==> src/rtl/fsm_pkg.sv <==
// ============================================================================
// Module : fsm_pkg
// Brief  : State encoding and widths shared by the serializer and detector FSMs
// Rev    : 1.0 - initial release
// ============================================================================
`default_nettype none

package fsm_pkg;

    localparam int ESTADO_W = 2;

    // 2'b11 is deliberately left unencoded; the FSMs fall back to IDLE from it.
    typedef enum logic [ESTADO_W-1:0] {
        IDLE  = 2'b00,
        SHIFT = 2'b01,
        DONE  = 2'b10
    } state_e;

endpackage : fsm_pkg

`default_nettype wire

==> src/rtl/fsm_bit_serializer_if.sv <==
// ============================================================================
// Module : fsm_bit_serializer_if
// Brief  : Word handshake in, serial bit stream and status out
// Rev    : 1.0 - initial release
// ============================================================================
`default_nettype none

interface fsm_bit_serializer_if
    import fsm_pkg::*;
#(
    parameter int WIDTH = 8
);

    logic [WIDTH-1:0]    word_in;
    logic                word_valid;
    logic                word_ready;
    logic                Bit_Out;
    logic                Bit_Valid;
    logic                Done;
    logic [ESTADO_W-1:0] Estado_Salida;

    modport master (
        output word_in,
        output word_valid,
        input  word_ready,
        input  Bit_Out,
        input  Bit_Valid,
        input  Done,
        input  Estado_Salida
    );

    modport slave (
        input  word_in,
        input  word_valid,
        output word_ready,
        output Bit_Out,
        output Bit_Valid,
        output Done,
        output Estado_Salida
    );

endinterface : fsm_bit_serializer_if

`default_nettype wire

==> src/rtl/bit_period_counter.sv <==
// ============================================================================
// Module : bit_period_counter
// Brief  : Modulo-DIV counter with terminal-count flag
// Rev    : 1.0 - initial release
// ============================================================================
`default_nettype none

module bit_period_counter #(
    parameter int DIV = 1
) (
    input  wire logic Clk,
    input  wire logic Reset,
    input  wire logic clr_i,
    input  wire logic en_i,
    output logic      tc_o
);

    localparam int             CW     = (DIV > 1) ? $clog2(DIV) : 1;
    localparam logic [CW-1:0]  c_TERM = CW'(DIV - 1);

    logic [CW-1:0] cnt_q;
    logic [CW-1:0] cnt_d;

    always_comb begin
        cnt_d = cnt_q;
        if (clr_i) begin
            cnt_d = '0;
        end else if (en_i) begin
            cnt_d = (cnt_q == c_TERM) ? '0 : cnt_q + CW'(1);
        end
    end

    always_ff @(posedge Clk or posedge Reset) begin
        if (Reset) begin
            cnt_q <= '0;
        end else begin
            cnt_q <= cnt_d;
        end
    end

    assign tc_o = (cnt_q == c_TERM);

endmodule : bit_period_counter

`default_nettype wire

==> src/rtl/fsm_bit_serializer.sv <==
// ============================================================================
// Module : fsm_bit_serializer
// Brief  : Parallel word to serial bit source, each bit held DIV clocks
// Rev    : 1.0 - initial release
// ============================================================================
`default_nettype none

module fsm_bit_serializer
    import fsm_pkg::*;
#(
    parameter int WIDTH     = 8,
    parameter int DIV       = 1,
    parameter int MSB_FIRST = 1
) (
    input  wire logic           Clk,
    input  wire logic           Reset,
    fsm_bit_serializer_if.slave bus
);

    localparam int            BW     = $clog2(WIDTH);
    localparam logic [BW-1:0] c_LAST = BW'(WIDTH - 1);

    state_e           state_q,     state_d;
    logic [WIDTH-1:0] shreg_q,     shreg_d;
    logic [BW-1:0]    bit_cnt_q,   bit_cnt_d;
    logic             bit_valid_q, bit_valid_d;
    logic             done_q,      done_d;

    logic             w_tc;
    logic             w_in_shift;
    logic             w_bit;
    logic [WIDTH-1:0] w_shifted;

    assign w_in_shift = (state_q == SHIFT);

    bit_period_counter #(
        .DIV (DIV)
    ) u_period (
        .Clk   (Clk),
        .Reset (Reset),
        .clr_i (!w_in_shift),
        .en_i  (w_in_shift),
        .tc_o  (w_tc)
    );

    // Zeros are shifted in, so the register is empty once the last bit is out
    // and Bit_Out reads 0 in DONE/IDLE without extra gating.
    generate
        if (MSB_FIRST != 0) begin : g_msb_first
            assign w_bit     = shreg_q[WIDTH-1];
            assign w_shifted = {shreg_q[WIDTH-2:0], 1'b0};
        end else begin : g_lsb_first
            assign w_bit     = shreg_q[0];
            assign w_shifted = {1'b0, shreg_q[WIDTH-1:1]};
        end
    endgenerate

    always_comb begin
        state_d   = state_q;
        shreg_d   = shreg_q;
        bit_cnt_d = bit_cnt_q;
        case (state_q)
            IDLE: begin
                shreg_d   = '0;
                bit_cnt_d = '0;
                if (bus.word_valid) begin
                    shreg_d = bus.word_in;
                    state_d = SHIFT;
                end
            end
            SHIFT: begin
                if (w_tc) begin
                    shreg_d = w_shifted;
                    if (bit_cnt_q == c_LAST) begin
                        bit_cnt_d = '0;
                        state_d   = DONE;
                    end else begin
                        bit_cnt_d = bit_cnt_q + BW'(1);
                    end
                end
            end
            DONE: begin
                state_d = IDLE;
            end
            default: begin
                shreg_d   = '0;
                bit_cnt_d = '0;
                state_d   = IDLE;
            end
        endcase
        bit_valid_d = (state_d == SHIFT);
        done_d      = (state_d == DONE);
    end

    always_ff @(posedge Clk or posedge Reset) begin
        if (Reset) begin
            state_q     <= IDLE;
            shreg_q     <= '0;
            bit_cnt_q   <= '0;
            bit_valid_q <= 1'b0;
            done_q      <= 1'b0;
        end else begin
            state_q     <= state_d;
            shreg_q     <= shreg_d;
            bit_cnt_q   <= bit_cnt_d;
            bit_valid_q <= bit_valid_d;
            done_q      <= done_d;
        end
    end

    assign bus.word_ready    = (state_q == IDLE);
    assign bus.Bit_Out       = w_bit;
    assign bus.Bit_Valid     = bit_valid_q;
    assign bus.Done          = done_q;
    assign bus.Estado_Salida = state_q;

endmodule : fsm_bit_serializer

`default_nettype wire

==> src/flat_wrapper.sv <==
// flat-port wrapper written by rule: the top's interface ports become plain ports
module fsm_bit_serializer_flat import fsm_pkg::*;
#(
    parameter int WIDTH     = 8,
    parameter int DIV       = 1,
    parameter int MSB_FIRST = 1
)
  (Clk, Reset, bus_word_in, bus_word_valid, bus_word_ready, bus_Bit_Out, bus_Bit_Valid, bus_Done, bus_Estado_Salida);
  fsm_bit_serializer_if #(.WIDTH(WIDTH)) bus_i ();
  input  wire logic Clk;
  input  wire logic Reset;
  input wire logic [$bits(bus_i.word_in)-1:0] bus_word_in;
  input wire logic [$bits(bus_i.word_valid)-1:0] bus_word_valid;
  output wire logic [$bits(bus_i.word_ready)-1:0] bus_word_ready;
  output wire logic [$bits(bus_i.Bit_Out)-1:0] bus_Bit_Out;
  output wire logic [$bits(bus_i.Bit_Valid)-1:0] bus_Bit_Valid;
  output wire logic [$bits(bus_i.Done)-1:0] bus_Done;
  output wire logic [$bits(bus_i.Estado_Salida)-1:0] bus_Estado_Salida;
  assign bus_i.word_in = bus_word_in;
  assign bus_i.word_valid = bus_word_valid;
  assign bus_word_ready = bus_i.word_ready;
  assign bus_Bit_Out = bus_i.Bit_Out;
  assign bus_Bit_Valid = bus_i.Bit_Valid;
  assign bus_Done = bus_i.Done;
  assign bus_Estado_Salida = bus_i.Estado_Salida;
  fsm_bit_serializer #(.WIDTH(WIDTH), .DIV(DIV), .MSB_FIRST(MSB_FIRST)) u_core (.Clk(Clk), .Reset(Reset), .bus(bus_i));
endmodule
==> config.mk <==
export PLATFORM = ihp-sg13g2
export DESIGN_NAME = fsm_bit_serializer_flat
export DESIGN_NICKNAME = d
export VERILOG_FILES = /design/src/rtl/fsm_pkg.sv /design/src/rtl/fsm_bit_serializer_if.sv /design/src/rtl/bit_period_counter.sv /design/src/rtl/fsm_bit_serializer.sv /design/src/flat_wrapper.sv
export SDC_FILE = /design/constraint.sdc
export NUM_CORES = 1
export LEC_CHECK = 0
export BUFFER_PORTS_ARGS = -buffer_cell sg13g2_buf_4
export CAP_MARGIN = 20
export CORE_AREA = 25 25 88 91
export DETAILED_ROUTE_END_ITERATION = 7
export DIE_AREA = 0 0 113 116
export MAX_ROUTING_LAYER = Metal4
export PLACE_DENSITY = 0.49
export SLEW_MARGIN = 20
export SYNTH_ARGS = -nofsm -noshare
export SYNTH_HDL_FRONTEND = slang
export SYNTH_SLANG_ARGS = --single-unit
==> constraint.sdc <==
create_clock -name Clk -period 1.05 [get_ports Clk]
set_clock_uncertainty 0.05 [all_clocks]
set_input_delay 0.2625 -clock Clk [delete_from_list [all_inputs] [get_ports Clk]]
set_output_delay 0.2625 -clock Clk [all_outputs]
set_load 0.005 [all_outputs]
==> run summary, run 1 <==
Status: completed
Final hold vios: 0
Post-synth cell types: 18
Crit path arrival time: 680 ps
Worst hold start: u_core.shreg_q[0]
Top area cells in the synthesized netlist: dfrbpq_1 (55%), o21ai_1 (8.6%), a22oi_1 (7.5%), nor2b_1 (6.3%), nand2_1 (5.0%)
Total number of yosys warnings: 1
CTS resizes: 1
Post-route clock period utilization: 0.9449
HPWL after detailed placement: 1764 um
Synthesized Nets: 80
Tap Count: 0
Reg-to-Reg End: u_core.shreg_q[4]
RSZ-0062 raised after global routing: no
Pwr per Cell Area: 1106 mW/mm^2
Total grt overflow: 0
Fill cell count: 259
Hold path endpoint: u_core.shreg_q[1]
Max_slew headroom: 0.9420
Area Overhead vs Synth: 27.74%
Pin count of the biggest net entering global routing: 9
Hold Crit Depth: 2
Commonest non-fill, non-tap cell in the layout: buf_4
VDD IR-drop max: 0.006572 V
Drt drc: 0
Clock Pin Slew Worst Setup and Hold Paths: 80 ps
Critical-path maximum fanout: 7
Post-Layout Cell Count: 94
First-pass GRT wire length: 3499 um
Hold Buf Count CTS: 0
Slew Limit Fails: 0
Synth Cell Area: 0.001158 mm^2
Post-CTS setup buffer count: 0
Worst slack, placed: 205.8 ps
Wire per inst: 23.90 um
Final ANT Viol Nets: 0
Reg area: 640.5 um^2
R2r worst-path depth: 4
Max Cap Viol: 0
Clk buf depth: 2
Fmax: 1008 MHz
Worst setup SP type: register
Initial antenna violation count: 0
NumNets Final: 106
H-tree Lvls: 1
Endpoints failing setup: 0
Synthesized flop and latch total: 13
Total GRT Usage: 0.03553
Worst Setup Path Type: reg2out
Multi-input logic area: 464.5 um^2
Core Rows: 17
Syn_area_per_cell: 16.78 um^2
Tot Pwr: 1.635 mW
Starting Density: 0.2887
CP Data Required Time: 740 ps
Most frequent cells in the layout: buf_4 (17), o21ai_1 (11), dfrbpq_1 (11), buf_1 (9)
Share of layout cells above drive strength 1: 0.2553
I/O pin cnt: 17
Yosys top cell by area: dfrbpq_1
Sequential element share of the synthesized area: 0.5503
Ant diodes: 0
Drt pass-1 iters: 4
Worst skew pair latency: 180 ps
Via density: 6.021
Sink Count: 13
Hold WC Path Type: reg2reg
CP Capture Type: output port
Final worst path period need: 992.1 ps
WL final: 2247 um
Vias in the first global route: 564
Setup Total Neg Slack: 0 ps
Core region area: 0.004010 mm^2
Final WS setup: 57.86 ps
CTS tree: done
Vias: 566
Worst r2r src: u_core.bus.Estado_Salida[0]
DR iter-0 viols: 31
Worst R2R Setup Slack: 210 ps
Placed Instances: 90
Leakage power: 166.2 nW
Die width: 113 um
Max-fanout violation count: 0
Synth top area share: 0.5503
GPL Wtd Cong: 0.5900
Port Buffers: 16
Cell chosen for the clock root: buf_2
Syn Inst Count: 69
Die ar.: 0.01311 mm^2
Die Ht: 116 um
Worst-margin pin slew: 145.5 ps
CTS buffer count: 3
[worst max path at each step]
stage / from / end / slack, ps / depth (start not counted)
global route: u_core.bus.Estado_Salida[0] / bus_word_ready / 8 / 3
finish: u_core.bus.Estado_Salida[0] / bus_word_ready / 60 / 3
global placement: bus_word_valid / u_core.shreg_q[3] / 210 / 4
floorplan: u_core.bus.Estado_Salida[0] / u_core.bit_cnt_q[1] / 270 / 3
detailed placement: u_core.bus.Estado_Salida[0] / u_core.shreg_q[4] / 210 / 4
CTS: u_core.bus.Estado_Salida[0] / bus_word_ready / 20 / 3
[synthesized netlist by cell type]
cell,n
a22oi_1,8
nand3b_1,1
buf_1,2
nand2b_1,2
nand4_1,1
nor3_1,1
mux2_1,1
a21o_1,1
nor2b_1,8
nor2_1,3
inv_1,1
dfrbpq_1,13
and2_1,2
nor2b_2,1
and3_1,1
nand2_1,8
buf_2,4
o21ai_1,11
[flip-flops by register name (all words and copies together) (netlist names)]
| name | cells |
|---|---|
| u_core.bus.Estado_Salida | 1 |
| u_core.bus.Done | 1 |
| u_core.bit_cnt_q | 3 |
| u_core.shreg_q | 8 |
[critical path, stage by stage (launching register included)]
cell and delay, ps:
dfrbpq_2 230, buf_4 100, nor2_1 70, buf_4 100
[through the flow]
stage | cell area [um^2] | utilization | hold slack, ps
floorplan | 1158 | - | 213.3
global placement | 1437 | 0.3584 | 235.7
detailed placement | 1437 | 0.3584 | 222.6
CTS | 1471 | 0.3670 | 246.2
global route | 1479 | 0.3688 | 245.5
finish | 1479 | 0.3688 | 242.8
[where the power goes]
group / switching, mW / internal (mW)
combinational: 0.209 / 0.263
sequential: 0.0907 / 0.903
clock: 0.108 / 0.0605
total: 0.408 / 1.23
[logic make-up (layout without fill, tap and decap cells)]
kind of cell           Yosys count  after routing  share of synthesized area
multiplexers                     1              1                    0.01568
flip-flops                      13             13                     0.5503
AND/OR/NAND/NOR                 28             28                     0.2132
AO/OA/AOI/OAI                   20             20                     0.1722
buffers and inverters            7             32                    0.04860
[routing by layer]
metal   track usage  wire (um)  up-vias
Metal1            -          -      299
Metal2      0.06048       1140      259
Metal4            0         25        0
Metal5            -          0        -
Metal3      0.04395       1082        8
[layout make-up]
type | count | area share
multi-input cells | 49 | 0.3141
clock buffers | 3 | 0.01840
flip-flops and latches | 13 | 0.4331
repair buffers | 27 | 0.2270
inverters | 1 | 0.003681
clock inverters | 1 | 0.003681
(Power assumes the default switching activity.)
==> run 2: changes to the inputs <==
- CELL_PAD_IN_SITES_DETAIL_PLACEMENT: default -> 0
- CELL_PAD_IN_SITES_GLOBAL_PLACEMENT: default -> 2
- PLACE_DENSITY: 0.49 -> 0.7
- SKIP_CTS_REPAIR_TIMING: default -> 1
==> run 2 against run 1 <==
Effect of this change: first-iteration DRC count fell by 26%; routed wire length is 0.58% lower; worst hold slack better by 2.3 ps; die area unchanged; count of clock-buffer cells in the layout stayed put; core utilization is 0.63 points lower; sequential cell count stayed put; sequential share of layout area up 0.76 points; fmax increased by 1.2%; register-to-register slack improved by 20 ps.
==> run summary, run 2 (synthesized netlist as in run 1, its figures left out) <==
Starting Density: 0.2887
Worst skew pair latency: 170 ps
Cell chosen for the clock root: buf_2
CTS tree: done
CTS buffer count: 3
Crit path arrival time: 670 ps
Most frequent cells in the layout: buf_4 (16), o21ai_1 (11), dfrbpq_1 (11)
Final worst path period need: 980.4 ps
Hold WC Path Type: in2reg
WL final: 2234 um
CP Data Required Time: 740 ps
Hold Crit Depth: 3
Vias: 533
Crit-path leading delay family: flip-flops
Wire per inst: 24.02 um
Placed Instances: 89
Slowest stage cell, crit path: dfrbpq_2
Tap Count: 0
Max-fanout violation count: 0
R2r worst-path depth: 4
Cell Chain, Critical Path: buf_2 > nor2_1 > buf_4
Sink Count: 13
Drt drc: 0
Worst path depth: 3
Max_slew headroom: 0.9384
Post-placement cell area: 0.001413 mm^2
Biggest register: u_core.shreg_q
NumNets Final: 105
Fmax: 1020 MHz
Core region area: 0.004010 mm^2
Reg-to-Reg End: u_core.shreg_q[4]
VDD IR-drop max: 0.008230 V
Worst-margin pin slew: 154.4 ps
CP peak stage delay: 220 ps
Post-Layout Cell Count: 93
Final hold vios: 0
Endpoints failing setup: 0
Via density: 5.731
Design area: 0.001453 mm^2
Critical-path maximum fanout: 6
Worst r2r src: u_core.bus.Estado_Salida[0]
Crit path buf inv count: 2
Port Buffers: 16
Status: completed
Commonest non-fill, non-tap cell in the layout: buf_4
Total grt overflow: 0
Worst setup SP type: register
Worst R2R Setup Slack: 230 ps
Fill cell count: 270
RSZ-0062 raised after global routing: no
Pin count of the biggest net entering global routing: 9
Total GRT Usage: 0.03369
Largest regs: u_core.shreg_q (8), u_core.bit_cnt_q (3)
Ant diodes: 0
Slew Limit Fails: 0
Area Overhead vs Synth: 25.55%
Critical path origin: u_core.bus.Estado_Salida[0]
H-tree Lvls: 1
I/O pin cnt: 17
Max reg flops: 8
Final ANT Viol Nets: 0
Initial antenna violation count: 0
Critical Path End: bus_word_ready
Die width: 113 um
HPWL after detailed placement: 1837 um
Clock Pin Slew Worst Setup and Hold Paths: 80 ps
Drt pass-1 iters: 3
Pwr per Cell Area: 1117 mW/mm^2
Share of layout cells above drive strength 1: 0.2688
Vias in the first global route: 567
Core Rows: 17
Clk buf depth: 2
GPL Wtd Cong: 0.5952
First-pass GRT wire length: 3441 um
Die ar.: 0.01311 mm^2
Leakage power: 165.1 nW
DR iter-0 viols: 23
Max Cap Viol: 0
Worst Setup Path Type: reg2out
CP Capture Type: output port
Die Ht: 116 um
Post-route clock period utilization: 0.9337
-- run 2: cell types whose count changed in the layout (fill, tap and decap cells not counted), sizes merged --
| cell | previous run | this run |
|---|---|---|
| buf | 30 | 29 |
-- run 2: final cells by class --
type                    instances  area, um^2  share of cell area
clock inverters                 1       5.443            0.003745
inverters                       1       5.443            0.003745
clock buffers                   3       27.22             0.01873
flip-flops and latches         13       640.5              0.4407
repair buffers                 26       310.3              0.2135
multi-input cells              49       464.5              0.3196
-- run 2: worst min path at each step --
stage	start	end
global route	bus_word_in[4]	u_core.shreg_q[4]
CTS	u_core.shreg_q[4]	u_core.shreg_q[5]
detailed placement	u_core.shreg_q[4]	u_core.shreg_q[5]
floorplan	u_core.shreg_q[6]	u_core.shreg_q[7]
finish	bus_word_valid	u_core.shreg_q[0]
global placement	u_core.shreg_q[4]	u_core.shreg_q[5]
-- run 2: worst min-delay path, delay by kind of cell --
family / cells / cell delay, ps
compound gates: 1 / 70
buf+inv: 1 / 70
simple gates: 1 / 40
-- run 2: where the power goes --
group / internal (mW) / switching, mW
combinational: 0.256 / 0.220
clock: 0.0605 / 0.105
sequential: 0.902 / 0.0798
-- run 2: routing by layer --
metal	vias to the layer above	wire length [um]	track usage
Metal4	0	2	0
Metal5	-	0	-
Metal1	295	-	-
Metal3	2	970	0.03723
Metal2	236	1260	0.06294
-- run 2: stage by stage --
step / TNS (ps) / power, mW / hold WS [ps] / utilization / setup slack (ps)
2_1_floorplan: 0 / 1.268 / 213.3 / - / 273.2
3_3_place_gp: 0 / 1.480 / 221.9 / 0.3525 / 187.6
3_5_place_dp: 0 / 1.479 / 225.3 / 0.3525 / 188.9
4_1_cts: -56.77 / 1.634 / 246.6 / 0.3606 / -28.98
5_1_grt: 0 / 1.721 / 248.6 / 0.3624 / 8.627
6_report: 0 / 1.624 / 245.1 / 0.3624 / 69.63
==> run 3: changes to the inputs <==
- RECOVER_POWER: default -> 50
==> run 3 against run 2 <==
Effect of this change: clock power about the same; die area unchanged; fmax about the same; count of clock-buffer cells in the layout unchanged; routed wire length down 0.40%; cell count unchanged; power down 0.43%; largest cell class unchanged; combinational power down 1%; worst setup slack better by 0.55 ps; sequential share of layout area up 0.17 points; global-route usage unchanged; core utilization down 0.14 points.
==> run summary, run 3 (synthesized netlist as in run 1, its figures left out) <==
Max_slew headroom: 0.8872
Drt drc: 0
Max reg flops: 8
NumNets Final: 105
Placed Instances: 89
CTS tree: done
Pwr per Cell Area: 1117 mW/mm^2
HPWL after detailed placement: 1837 um
Core region area: 0.004010 mm^2
First-pass GRT wire length: 3441 um
Most frequent cells in the layout: buf_4 (15), o21ai_1 (11), dfrbpq_1 (11), nor2b_1 (9)
Share of layout cells above drive strength 1: 0.2366
Port Buffers: 16
Slowest stage cell, crit path: dfrbpq_2
Worst R2R Setup Slack: 120 ps
Die ar.: 0.01311 mm^2
Fill cell count: 272
Design area: 0.001448 mm^2
Wire per inst: 23.92 um
Cell Chain, Critical Path: buf_2 > nor2_1 > buf_4
CTS buffer count: 3
RSZ-0062 raised after global routing: no
Tot Pwr: 1.617 mW
Slew Limit Fails: 0
Tap Count: 0
Total grt overflow: 0
Worst hold start: bus_word_valid
Critical-path maximum fanout: 6
WL final: 2225 um
Worst skew pair latency: 170 ps
Cell chosen for the clock root: buf_2
Fmax: 1021 MHz
Clk buf depth: 2
Final worst path period need: 979.8 ps
Vias: 530
Biggest register: u_core.shreg_q
Max Cap Viol: 0
Die Ht: 116 um
R2r worst-path depth: 4
Pin count of the biggest net entering global routing: 9
VDD IR-drop max: 0.007942 V
Setup Total Neg Slack: 0 ps
Commonest non-fill, non-tap cell in the layout: buf_4
CP peak stage delay: 220 ps
Final hold vios: 0
Hold Crit Depth: 3
Area Overhead vs Synth: 25.08%
Max-fanout violation count: 0
Crit-path leading delay family: flip-flops
Endpoints failing setup: 0
Worst setup SP type: register
Clock Pin Slew Worst Setup and Hold Paths: 80 ps
H-tree Lvls: 1
Worst Setup Path Type: reg2out
Hold path endpoint: u_core.shreg_q[0]
DR iter-0 viols: 25
Hold WC Path Type: in2reg
Vias in the first global route: 567
GPL Wtd Cong: 0.5952
Crit path buf inv count: 2
Total GRT Usage: 0.03369
I/O pin cnt: 17
Largest regs: u_core.shreg_q (8), u_core.bit_cnt_q (3)
Starting Density: 0.2887
Worst r2r src: u_core.bus.Estado_Salida[0]
Post-route clock period utilization: 0.9332
CP Capture Type: output port
Ant diodes: 0
Core Rows: 17
Worst-margin pin slew: 282.9 ps
Initial antenna violation count: 0
Reg-to-Reg End: u_core.shreg_q[4]
Post-Layout Cell Count: 93
Sink Count: 13
Drt pass-1 iters: 3
Leakage power: 164.8 nW
Crit path arrival time: 670 ps
Post-placement cell area: 0.001413 mm^2
Status: completed
Die width: 113 um
Final ANT Viol Nets: 0
Via density: 5.699
CP Data Required Time: 740 ps
## run 3: cell count changes in the layout (fill, tap and decap cells not counted), sizes merged
cell         before  now
buf              29   28
dlygate4sd2       0    1
## run 3: tightest hold or removal path: stages
cell	delay, ps
buf_4	70
a22oi_1	70
nor2_1	40
## run 3: layout make-up
| type | count | area, um^2 | share of cell area |
|---|---|---|---|
| Sequential cell | 13 | 640.5 | 0.4424 |
| Multi-Input combinational cell | 49 | 460.9 | 0.3183 |
| Timing Repair Buffer | 26 | 308.4 | 0.2130 |
| Clock buffer | 3 | 27.22 | 0.01880 |
| Clock inverter | 1 | 5.443 | 0.003759 |
| Inverter | 1 | 5.443 | 0.003759 |
## run 3: per-stage QoR
| stage | hold slack [ps] | util | setup WS [ps] |
|---|---|---|---|
| after floorplan | 213.3 | - | 273.2 |
| after global placement | 221.9 | 0.3525 | 187.6 |
| after detailed placement | 225.3 | 0.3525 | 188.9 |
| after CTS | 246.6 | 0.3606 | -28.98 |
| after global routing | 248.6 | 0.3611 | 10.09 |
| final | 244.9 | 0.3611 | 70.18 |
## run 3: per-layer routing
metal	wire (um)	vias up	track usage
Metal4	2	0	0
Metal5	0	-	-
Metal3	959	2	0.03723
Metal2	1262	232	0.06294
Metal1	-	296	-
## run 3: how the worst max path moves through the flow
stage,startpoint,end,slack [ps],depth (start not counted)
floorplan,u_core.bus.Estado_Salida[0],u_core.bit_cnt_q[1],270,3
global placement,u_core.bus.Done,bus_Done,190,2
detailed placement,u_core.bus.Done,bus_Done,190,2
CTS,u_core.bus.Done,bus_Done,-30,2
global route,u_core.bus.Estado_Salida[0],bus_word_ready,10,3
finish,u_core.bus.Estado_Salida[0],bus_word_ready,70,3
## run 3: where the power goes
group          switching (mW)  internal [mW]
combinational           0.220          0.250
sequential             0.0789          0.902
clock                   0.105         0.0605
